**src/rtl/rf_arb_pkg.sv**
```systemverilog
// Shared types and constants for the register-file write arbiter.
package rf_arb_pkg;

  localparam int DEF_DATA_W = 32;
  localparam int DEF_ADDR_W = 5;
  localparam int X0_ADDR    = 0;

  typedef struct packed {
    logic [DEF_ADDR_W-1:0] addr;
    logic [DEF_DATA_W-1:0] data;
  } rf_wr_req_t;

endpackage

```
**src/rtl/rf_arb_fifo.sv**
```systemverilog
// Synchronous FIFO buffering load-return write requests.
// Head is read combinationally, and a push is not visible at the head until the next cycle.
module rf_arb_fifo
  import rf_arb_pkg::*;
#(
  parameter int  DEPTH = 4,
  parameter type T     = rf_wr_req_t
) (
  input  logic                   clk,
  input  logic                   rst_n,
  input  logic                   push,
  input  T                       wdata,
  input  logic                   pop,
  output T                       head,
  output logic [$clog2(DEPTH):0] count,
  output logic                   full,
  output logic                   empty
);

  localparam int PW = $clog2(DEPTH);

  T                mem [DEPTH];
  logic [PW-1:0]   wr_ptr;
  logic [PW-1:0]   rd_ptr;
  logic            do_push;
  logic            do_pop;

  assign full    = (count == (PW+1)'(DEPTH));
  assign empty   = (count == '0);
  assign do_push = push && !full;
  assign do_pop  = pop && !empty;
  assign head    = mem[rd_ptr];

  // Pointers are exactly PW bits wide, so they wrap modulo DEPTH on their own.
  always_ff @(posedge clk or negedge rst_n) begin
    if (!rst_n) begin
      wr_ptr <= '0;
      rd_ptr <= '0;
      count  <= '0;
    end else begin
      if (do_push) wr_ptr <= wr_ptr + 1'b1;
      if (do_pop)  rd_ptr <= rd_ptr + 1'b1;
      case ({do_push, do_pop})
        2'b10:   count <= count + 1'b1;
        2'b01:   count <= count - 1'b1;
        default: count <= count;
      endcase
    end
  end

  always_ff @(posedge clk) begin
    if (do_push) mem[wr_ptr] <= wdata;
  end

endmodule

```
**src/rtl/regfile_write_arbiter.sv**
```systemverilog
// Shares the register-file write port between writeback (priority) and queued load returns,
// with a starvation limit for loads. Define RF_ARB_STATS_EN to add saturating grant counters.
module regfile_write_arbiter
  import rf_arb_pkg::*;
#(
  parameter int DATA_W       = DEF_DATA_W,
  parameter int ADDR_W       = DEF_ADDR_W,
  parameter int Q_DEPTH      = 4,
  parameter int STARVE_LIMIT = 3
) (
  input  logic                     clk,
  input  logic                     rst_n,
  input  logic                     wb_valid,
  input  logic [ADDR_W-1:0]        wb_addr,
  input  logic [DATA_W-1:0]        wb_data,
  output logic                     wb_ready,
  input  logic                     ld_valid,
  input  logic [ADDR_W-1:0]        ld_addr,
  input  logic [DATA_W-1:0]        ld_data,
  output logic                     ld_ready,
  output logic                     rf_we,
  output logic [ADDR_W-1:0]        rf_waddr,
  output logic [DATA_W-1:0]        rf_wdata,
  output logic [$clog2(Q_DEPTH):0] q_count
`ifdef RF_ARB_STATS_EN
  ,
  output logic [15:0]              wb_grant_cnt,
  output logic [15:0]              ld_grant_cnt
`endif
);

  localparam int                SW         = $clog2(STARVE_LIMIT + 1);
  localparam logic [SW-1:0]     STARVE_MAX = SW'(STARVE_LIMIT);
  localparam logic [ADDR_W-1:0] ZERO_ADDR  = ADDR_W'(X0_ADDR);

  typedef struct packed {
    logic [ADDR_W-1:0] addr;
    logic [DATA_W-1:0] data;
  } req_t;

  req_t          push_req;
  req_t          head;
  logic          q_full;
  logic          q_empty;
  logic          hv;
  logic          force_ld;
  logic          order_ld;
  logic          grant_ld;
  logic          grant_wb;
  logic [SW-1:0] starve_cnt;

  assign push_req = '{addr: ld_addr, data: ld_data};
  assign ld_ready = !q_full;

  rf_arb_fifo #(
    .DEPTH (Q_DEPTH),
    .T     (req_t)
  ) u_fifo (
    .clk   (clk),
    .rst_n (rst_n),
    .push  (ld_valid && ld_ready),
    .wdata (push_req),
    .pop   (grant_ld),
    .head  (head),
    .count (q_count),
    .full  (q_full),
    .empty (q_empty)
  );

  // The queued load is older than any writeback presented now, so a same-register
  // collision must let the load land first to keep the final value correct.
  assign hv       = !q_empty;
  assign force_ld = hv && (starve_cnt == STARVE_MAX);
  assign order_ld = hv && wb_valid && (head.addr == wb_addr) && (wb_addr != ZERO_ADDR);
  assign grant_ld = hv && (force_ld || order_ld || !wb_valid);
  assign grant_wb = wb_valid && !grant_ld;
  assign wb_ready = grant_wb;

  always_ff @(posedge clk or negedge rst_n) begin
    if (!rst_n) begin
      starve_cnt <= '0;
    end else if (!hv || grant_ld) begin
      starve_cnt <= '0;
    end else if (starve_cnt != STARVE_MAX) begin
      starve_cnt <= starve_cnt + 1'b1;
    end
  end

  // Write-port register: grants in cycle N appear on the register file in N+1.
  always_ff @(posedge clk or negedge rst_n) begin
    if (!rst_n) begin
      rf_we    <= 1'b0;
      rf_waddr <= '0;
      rf_wdata <= '0;
    end else begin
      rf_we <= (grant_ld && head.addr != ZERO_ADDR) || (grant_wb && wb_addr != ZERO_ADDR);
      if (grant_ld) begin
        rf_waddr <= head.addr;
        rf_wdata <= head.data;
      end else if (grant_wb) begin
        rf_waddr <= wb_addr;
        rf_wdata <= wb_data;
      end
    end
  end

`ifdef RF_ARB_STATS_EN
  always_ff @(posedge clk or negedge rst_n) begin
    if (!rst_n) begin
      wb_grant_cnt <= '0;
      ld_grant_cnt <= '0;
    end else begin
      if (grant_wb && wb_grant_cnt != 16'hFFFF) wb_grant_cnt <= wb_grant_cnt + 1'b1;
      if (grant_ld && ld_grant_cnt != 16'hFFFF) ld_grant_cnt <= ld_grant_cnt + 1'b1;
    end
  end
`endif

endmodule

```
**config.mk**
```make
export PLATFORM = asap7
export DESIGN_NAME = regfile_write_arbiter
export DESIGN_NICKNAME = d
export VERILOG_FILES = /design/src/rtl/rf_arb_pkg.sv /design/src/rtl/rf_arb_fifo.sv /design/src/rtl/regfile_write_arbiter.sv
export SDC_FILE = /design/constraint.sdc
export NUM_CORES = 1
export LEC_CHECK = 0
export ABC_AREA = 0
export BUFFER_PORTS_ARGS = -buffer_cell BUFx2_ASAP7_75t_R
export CORE_ASPECT_RATIO = 1.1
export CORE_MARGIN = 1
export CORE_UTILIZATION = 40
export CORNER = WC
export DETAILED_ROUTE_END_ITERATION = 6
export GPL_ROUTABILITY_DRIVEN = 1
export PLACE_DENSITY = 0.58
export REMOVE_ABC_BUFFERS = 1
export SYNTH_ARGS = -nofsm -noshare
export SYNTH_HDL_FRONTEND = slang
export SYNTH_SLANG_ARGS = --single-unit
```
**constraint.sdc**
```tcl
# times in ps, capacitances in fF
create_clock -name clk -period 650 [get_ports clk]
set_clock_uncertainty 15 [all_clocks]
set_input_delay 162.5 -clock clk [delete_from_list [all_inputs] [get_ports clk]]
set_output_delay 162.5 -clock clk [all_outputs]
set_load 5 [all_outputs]
```
# --- After elaboration in Yosys (flattened, before gate mapping) ---
# Memories as Yosys holds them, arrays and structs flattened.
# Cells that the tools add are included.
word_totals:
  inputBits: 78
  latchBits: 0
  reg_bits: 47
  out_inout_bits: 43
  memories: 1
  mem_bits_ro: 0
  ramBits: 148
  word_cells: 53
op_classes:
  shift: 0
  div: 0
  bitwise: 0
  reduce_logical: 25
  n_mul: 0
  muxes: 9
  n_eq_ne: 6
  order_cmp: 0
  n_addsub: 5
memory_table:
  columns: ["memory", "words", "width", "read_ports", "rd_ports_with_merged_regs", "write_ports", "line_no", "rtl"]
  rows:
  - ["u_fifo.mem", 4, 37, 1, 0, 1, "rf_arb_fifo.sv:22", "T mem [DEPTH];"]
op_table:
  columns: ["operator", "n"]
  rows:
  - ["$mux 32", 2]
  - ["$logic_and 1x1->1", 11]
  - ["$mux 5", 2]
  - ["$reduce_bool 5->1", 2]
  - ["$add 2x1->2 const B", 3]
  - ["$pmux 3 s2", 1]
  - ["$reduce_bool 2->1", 3]
  - ["$eq 5x5->1", 1]
  - ["$eq 2x2->1 const B", 2]
  - ["$logic_not 1->1", 4]
  - ["$logic_or 1x1->1", 4]
  - ["$mux 2", 2]
  - ["$add 3x1->3 const B", 1]
  - ["$eq 3x3->1 const B", 1]
  - ["$logic_not 3->1", 1]
  - ["$sub 3x1->3 const B", 1]
  - ["$eq 2x1->1 const B", 1]
  - ["$mux 1", 2]
  - ["$ne 2x2->1 const B", 1]

# --- Longest topological paths before layout ---
# Gate-level depths: netlist of run 1.
depth:
  depth_word: 12
  ltp_mapped: 11
  ltp_nobuf: 7

# --- By module ---
# A second synthesis of run 1 with hierarchy kept.
hier_totals:
  cells_unflattened: 1088
  hier_area_um2: 138.787
by_module_without_submodules:
  columns: ["mod", "area_each_um2", "n_inst", "seq_area_each_um2", "cells_per_inst"]
  rows:
  - ["rf_arb_fifo", 103.693, 1, 45.810, 815]
  - ["regfile_write_arbiter", 35.094, 1, 15.163, 273]

# --- Worst setup path after synthesis of run 1 ---
# OpenSTA, ideal clock, no wires.
synth_path:
  path_type: "input-to-output"
  start: "in wb_addr[4]"
  end: "out wb_ready"
  t_required_ps: 472.5
  stages: 7
  slack_ps: 0.1
  arrival_ps: 472.4
  path_buffers: 1
  path_cell_list: "OR5x1 -> NAND2x1 -> NOR3x1 -> OAI21x1 -> OA31x2 -> BUFx6f -> AND2x2"
synth_via:
  elab_chain_cells: 8
  word_cells_on_any_way: 9
  cone_classes: "1 x eq/ne; 8 x reduce/logical"
synth_lines:
  columns: ["item", "line_no", "rtl"]
  rows:
  - ["start, declared", "regfile_write_arbiter.sv:14", "input logic [ADDR_W-1:0] wb_addr,"]
  - ["$eq 5x5->1", "regfile_write_arbiter.sv:74", "assign order_ld = hv && wb_valid && (head.addr == wb_addr) && (wb_addr != ZERO_ADDR);"]
  - ["$logic_and 1x1->1", "regfile_write_arbiter.sv:74", null]
  - ["$logic_and 1x1->1 (*)", "regfile_write_arbiter.sv:74", null]
  - ["$logic_or 1x1->1 (*) (2 in series)", "regfile_write_arbiter.sv:75", "assign grant_ld = hv && (force_ld || order_ld || !wb_valid);"]
  - ["$logic_and 1x1->1 (*)", "regfile_write_arbiter.sv:75", null]
  - ["$logic_not 1->1 (*)", "regfile_write_arbiter.sv:76", "assign grant_wb = wb_valid && !grant_ld;"]
  - ["$logic_and 1x1->1 (*)", "regfile_write_arbiter.sv:76", null]
  - ["end, declared", "regfile_write_arbiter.sv:16", "output logic wb_ready,"]
# Mark *: on every way between the ends. The rest lies on a longest branch, timed or not.

# --- Worst setup path after layout of run 1 ---
layout_path:
  start: "reg u_fifo.rd_ptr[0]"
  end: "out wb_ready"
layout_via:
  elab_chain_cells: 9
layout_lines:
  columns: ["item", "line_no", "rtl"]
  rows:
  - ["start, declared", "rf_arb_fifo.sv:24", "logic [PW-1:0] rd_ptr;"]
  - ["start signal, assigned", "rf_arb_fifo.sv:42", "if (do_pop) rd_ptr <= rd_ptr + 1'b1;"]
  - ["$mem_v2 4x37", null, null]
  - ["$eq 5x5->1", "regfile_write_arbiter.sv:74", null]
  - ["$logic_and 1x1->1 (2 in series)", "regfile_write_arbiter.sv:74", null]
  - ["$logic_or 1x1->1 (2 in series)", "regfile_write_arbiter.sv:75", null]
  - ["$logic_and 1x1->1", "regfile_write_arbiter.sv:75", null]
  - ["$logic_not 1->1", "regfile_write_arbiter.sv:76", null]
  - ["$logic_and 1x1->1", "regfile_write_arbiter.sv:76", null]
# Every way passes these cells.

==> results of run 1 <==
## per-stage QoR
stage	power [W]	util (%)	hold WS (ps)	cells
6_report	0.00168	45.6	33.9	1314
2_1_floorplan	0.00135	-	73.1	986
3_3_place_gp	0.00146	43.7	79.0	1275
5_1_grt	0.00175	45.6	31.2	1314
4_1_cts	0.00169	45.5	35.6	1314
3_5_place_dp	0.00147	43.7	80.2	1275
## synthesized netlist by cell type, drive strengths merged (2+ instances only)
cell type / instances / area [um2]
OAI21: 2 / 0.233
DFFHQN: 148 / 43.2
AOI21: 2 / 0.233
INV: 119 / 5.23
AND3: 50 / 4.37
DFFASRHQN: 47 / 17.8
AO211: 8 / 1.87
NAND3: 4 / 0.642
AO22: 2 / 0.292
NOR2: 151 / 13.2
BUF: 76 / 6.14
OA211: 66 / 7.70
OR5: 2 / 0.233
OA21: 37 / 3.78
XNOR2: 7 / 1.12
OR2: 4 / 0.350
AO221: 37 / 5.90
AND2: 15 / 1.66
NAND2: 76 / 6.65
OR3: 3 / 0.262
OA31: 2 / 0.437
AOI22: 2 / 0.292
AO21: 151 / 13.2
## cells by family (layout without fill, tap and decap cells)
group,after synthesis,count (layout),synth area share (%)
other cells,1,47,0.0323
buf+inv,195,305,8.39
compound gates,311,311,25.4
xor+xnor,7,7,0.828
flops,195,195,45.0
simple gates,307,307,20.4
## area by class of cell
type                    count  area share [%]
clock inverters             9           0.534
repair buffers            154            7.77
clock buffers              23            2.92
tie cells                  47            1.35
multi-input cells         625            41.4
flip-flops and latches    195            39.9
inverters                 119            3.43
well taps                 142            2.71
## power by group
part / internal, W / switching, W / leakage, nW
clock: 0.000116 / 0.000104 / 104
sequential: 0.000538 / 0.0000947 / 561
combinational: 0.000432 / 0.000397 / 870
## metal layers
metal | part of all wire [%] | up-vias | track usage, %
M1 | - | 3635 | -
M5 | 3.7 | 4 | 2.56
M7 | 0 | - | 0
M6 | 0 | 0 | 0
M4 | 5.9 | 81 | 2.02
M3 | 46 | 333 | 15.4
M2 | 44 | 4844 | 18.5
## path summary, 6_finish.rpt
| path | from | cells after the start | slack (ps) | endpoint |
|---|---|---|---|---|
| worst max-delay path | u_fifo.rd_ptr[0]$_DFFE_PN0P_ | 8 | -84 | wb_ready |
| worst min-delay path | rst_n | 1 | 34 | rf_waddr[2]$_DFFE_PN0P_ |
| worst max register to register | u_fifo.rd_ptr[0]$_DFFE_PN0P_ | 9 | 60 | rf_wdata[17]$_DFFE_PN0P_ |
| worst min register to register | starve_cnt[1]$_DFF_PN0_ | 1 | 78 | starve_cnt[1]$_DFF_PN0_ |
| max in group asynchronous | rst_n | 2 | 434 | rf_wdata[13]$_DFFE_PN0P_ |
| min in group clk | ld_data[13] | 2 | 58 | u_fifo.mem[1][13]$_DFFE_PP_ |
## state kept, by name (all words and copies together) (netlist names)
signal and flops:
u_fifo.mem 148, starve_cnt 2, rf_wdata 32, u_fifo.wr_ptr 2
rf_we 1, u_fifo.rd_ptr 2, rf_waddr 5, u_fifo.count 3
## timing repair
item,CTS,global route
pin swaps,5,1
resized for setup,8,1
gates cloned,1,0
setup buffers,6,0
setup endpoints to repair,1,1
==> qor.yml, run 1 <==
status:
  status: "complete, but fails checks"
  violations: "setup timing"
sta:
  period_needed_ps: 734
  setup_viol: 1
  fin_ws_ps: -84.2
  setup_tns_ps: -84.2
  slew_viol_final: 0
  rsz0062_at_grt: "yes"
  worst_slew_pin_slew_ps: 267
  fin_crit_sh_pct: 113
  relSlewSlack_pct: 16.6
  hold_viol_final: 0
  fmax_mhz: 1360
route:
  route.m3.wl_um: 1260
  wirelength_um: 2700
  wl_m4_um: 160
  drtIter0Drc: 212
  vias: 8897
  drtPass1Iterations: 4
  wl_m2_um: 1180
  via_per_inst: 6.77
  remaining_drc_errors: 0
  drtAntennaViolNets: 0
  routedWlPerCell_um: 2.05
global_route:
  overflow: 0
  grt_pass1_vias: 8205
  grt_usage_pct: 7.86
  grt_pass1_wl_um: 4170
  grt_max_degree: 90
die:
  die-area_um2: 417
  row_count: 71
  start_util_pct: 40.4
  die_h_um: 21.3
  core_um2: 335
  die_w_um: 19.6
  io_pins: 121
clock_tree:
  cts_sinks: 195
  clk_pin_slew_ps: 29
  cts_root_buffer: "BUFx4"
  cts_tree: "done"
  cts_hold_buf: 0
  clk_path_buf_depth: 2
  clk_latency_ps: 128
  htreeDepth: 4
  numCtsBuffers: 17
critical_path:
  crit_required_ps: 473
  path_delay_family: "compound AO/OA/AOI/OAI gates"
  cp-start-kind: "flip-flop"
  worstPathMaxFanout: 5
  setup.worst_path.end_class: "output pin"
  cp_slowest_cell: "DFFASRHQNx1"
  crit_type: "reg2out"
  arrival_ps: 557
  crit_buf_inv: 2
  cp_common_cell: "AND2x4"
  slowest_delay_ps: 123
  worstPathCellList: "BUFx3, AND2x4, AO211x2, AO21x1, AO22x2, OA31x2, AND2x4, BUFx6f"
place:
  hpwl_um: 1690
  portBuffers: 120
  dpl_cell_area_um2: 147
  place_ws_ps: 6.04
  gp_congestion: 0.529
job:
  cap_violations: 0
yosys:
  synth_area_um2: 136
  synth_warnings: 1
  synthFlopType: "DFFHQNx1"
  synth.distinct_cells: 35
  syn_inst: 1016
  seq_area_frac_synth_pct: 45.0
  synth_seq_cells: 195
  synth.avg_cell_area_um2: 0.133
  ys_async_sr_fraction_pct: 24.1
layout:
  area_delta_synth_final_pct: 12.8
  antenna_cells: 0
  finish.instance_area_um2: 153
  most-common-layout-cells: "151 x NOR2x1, 150 x AO21x1, 148 x DFFHQNx1, 139 x BUFx2, 117 x INVx1"
  nFillCells: 1793
  regArea_um2: 61.0
  drive_gt1_share_pct: 31.2
  multiInputGateArea_um2: 63.2
  fin_nets: 1237
  final_common_cell: "NOR2x1"
min_path:
  hp-class: "in2async"
pwr:
  power_density_mw_per_mm2: 11000
  p_leak_nw: 1540
  ir_drop_v: 0.00285
No activity file was read; power rests on OpenSTA's default activity.
==> inputs of run 2 (changes only) <==
--- a/config.mk
+++ b/config.mk
@@ -13,7 +13,6 @@
 export CORNER = WC
 export DETAILED_ROUTE_END_ITERATION = 6
 export GPL_ROUTABILITY_DRIVEN = 1
-export PLACE_DENSITY = 0.58
 export REMOVE_ABC_BUFFERS = 1
 export SYNTH_ARGS = -nofsm -noshare
 export SYNTH_HDL_FRONTEND = slang
==> constraint.sdc (replaced) <==
# times in ps, capacitances in fF
create_clock -name clk -period 900 [get_ports clk]
set_clock_uncertainty 15 [all_clocks]
set_input_delay 225 -clock clk [delete_from_list [all_inputs] [get_ports clk]]
set_output_delay 225 -clock clk [all_outputs]
set_load 5 [all_outputs]
==> qor.yml, run 2 (synthesized netlist as in run 1, its figures left out) <==
place:
  portBuffers: 120  # unchanged
  place_ws_ps: 122  # was 6.04 ps
  gp_congestion: 0.533  # was 0.529
  hpwl_um: 1680  # was 1690 um
  placed_cells: 1265  # was 1275
clock_tree:
  ctsResizeCount: 0  # was 8
  numCtsBuffers: 17  # unchanged
  clk_pin_slew_ps: 27  # was 29 ps
  cts_tree: "done"  # unchanged
  cts_root_buffer: "BUFx4"  # unchanged
  cts_sinks: 195  # unchanged
  clk_path_buf_depth: 2  # unchanged
  cts_hold_buf: 0  # unchanged
  cts_setup_buffers: 0  # was 6
  htreeDepth: 4  # unchanged
  clk_latency_ps: 128  # about the same
status:
  status: "completed"  # was complete, but fails checks
layout:
  most-common-layout-cells: "151 x NOR2x1, 150 x AO21x1, 148 x DFFHQNx1, 127 x BUFx2, 117 x INVx1"  # was 151 x NOR2x1, 150 x AO21x1, 148 x DFFHQNx1, 139 x BUFx2, 117 x INVx1
  post-route-util_pct: 45.4  # was 45.6%
  nFillCells: 1754  # was 1793
  largest_reg_flops: 148  # unchanged
  fin_nets: 1220  # was 1237
  stdcell_count: 1297  # was 1314
  drive_gt1_share_pct: 30.2  # was 31.2%
  reg.largest.list: "u_fifo.mem (148), rf_wdata (32), rf_waddr (5)"  # unchanged
  top_register: "u_fifo.mem"  # unchanged
  final_common_cell: "NOR2x1"  # unchanged
  antenna_cells: 0  # unchanged
  area_delta_synth_final_pct: 12.5  # was 12.8%
pwr:
  ir_drop_v: 0.00175  # was 0.00285 V
  power_density_mw_per_mm2: 8080  # was 11000 mW/mm2
  p_leak_nw: 1530  # was 1540 nW
global_route:
  overflow: 0  # unchanged
  grt_usage_pct: 7.98  # was 7.86%
  grt_pass1_vias: 8186  # was 8205
  grt_max_degree: 82  # was 90
  grt_pass1_wl_um: 4250  # was 4170 um
critical_path:
  path_delay_family: "compound AO/OA/AOI/OAI gates"  # unchanged
  setup.worst_path.end_class: "output pin"  # unchanged
  worstPathMaxFanout: 8  # was 5
  crit_buf_inv: 2  # unchanged
  slowest_delay_ps: 136  # was 123 ps
  worstPathCellList: "BUFx2, AND2x2, AO211x2, AO21x1, AO22x2, OA31x2, AND2x2, BUFx2"  # was BUFx3, AND2x4, AO211x2, AO21x1, AO22x2, OA31x2, AND2x4, BUFx6f
  cp_slowest_cell: "DFFASRHQNx1"  # unchanged
  cp-start-kind: "flip-flop"  # unchanged
  crit_type: "reg2out"  # unchanged
  crit_required_ps: 660  # was 473 ps
  arrival_ps: 629  # was 557 ps
sta:
  fin_hold_ws_ps: 81.3  # was 33.9 ps
  setup_tns_ps: 0  # was -84.2 ps
  worst_slew_pin_slew_ps: 260  # was 267 ps
  fin_crit_sh_pct: 96.6
  fmax_mhz: 1150
  hold_viol_final: 0  # unchanged
  setup_viol: 0  # was 1
  period_needed_ps: 869
  slew_viol_final: 0  # unchanged
  rsz0062_at_grt: "no"  # was yes
  fin_ws_ps: 30.6  # was -84.2 ps
  relSlewSlack_pct: 18.6  # was 16.6%
route:
  routedWlPerCell_um: 2.09  # was 2.05 um
  wirelength_um: 2710  # was 2700 um
  via_per_inst: 6.98  # was 6.77
  drtIter0Drc: 266  # was 212
  remaining_drc_errors: 0  # unchanged
  drtAntennaViolNets: 0  # unchanged
  vias: 9054  # was 8897
  drtPass1Iterations: 4  # unchanged
job:
  cap_violations: 0  # unchanged
die:
  die_h_um: 21.3  # unchanged
  row_count: 71  # unchanged
  core_um2: 335  # unchanged
  die-area_um2: 417  # unchanged
  die_w_um: 19.6  # unchanged
  start_util_pct: 40.4  # unchanged
  io_pins: 121  # unchanged
min_path:
  hp-class: "reg2reg"  # was in2async
==> run 2: cell type report <==
| type | instances | area, um2 | share of cell area, % |
|---|---|---|---|
| multi-input combinational | 625 | 63.1 | 41.4 |
| timing repair buffer | 137 | 10.4 | 6.81 |
| clock inverter | 6 | 0.773 | 0.507 |
| tie | 47 | 2.06 | 1.35 |
| tap | 142 | 4.14 | 2.72 |
| inverter | 119 | 5.23 | 3.43 |
| clock buffer | 26 | 5.74 | 3.77 |
| sequential | 195 | 61.0 | 40.0 |
==> run 2: worst reg2reg max path, stage by stage, from the launching register on <==
cell and delay (ps):
DFFASRHQNx1 136, BUFx2 72, AND2x2 44, AO211x2 43
NAND3x1 36, AO22x2 55, OA31x2 48, BUFx3 99
AND3x1 76, AO221x2 32
==> run 2: power breakdown <==
group          switching (W)  internal (W)
Clock              0.0000745      0.000109
Sequential         0.0000682      0.000389
Combinational       0.000286      0.000303
Total               0.000429      0.000801
==> run 2: worst paths after layout <==
kind / from / to / slack, ps / cells after the start
setup / recovery: u_fifo.rd_ptr[0]$_DFFE_PN0P_ / wb_ready / 31 / 8
setup reg to reg: u_fifo.rd_ptr[0]$_DFFE_PN0P_ / rf_wdata[3]$_DFFE_PN0P_ / 212 / 9
max in group asynchronous: rst_n / rf_wdata[22]$_DFFE_PN0P_ / 595 / 2
hold reg to reg: starve_cnt[1]$_DFF_PN0_ / starve_cnt[1]$_DFF_PN0_ / 81 / 1
min in group asynchronous: rst_n / rf_waddr[3]$_DFFE_PN0P_ / 103 / 1
hold / removal: starve_cnt[1]$_DFF_PN0_ / starve_cnt[1]$_DFF_PN0_ / 81 / 1
==> run 2: through the flow <==
stage | area [um2] | power [W]
floorplan | 131 | 0.00101
global placement | 146 | 0.00105
detailed placement | 146 | 0.00106
CTS | 152 | 0.00124
global route | 152 | 0.00128
finish | 152 | 0.00123
==> run 2: layer usage <==
metal / track usage, % / vias up / wire (um)
M1: - / 3601 / -
M2: 19.7 / 5039 / 1220
M3: 14.8 / 329 / 1200
M4: 2.32 / 83 / 188
M5: 2.52 / 2 / 99
M6: 0 / 0 / 0
M7: 0 / - / 0
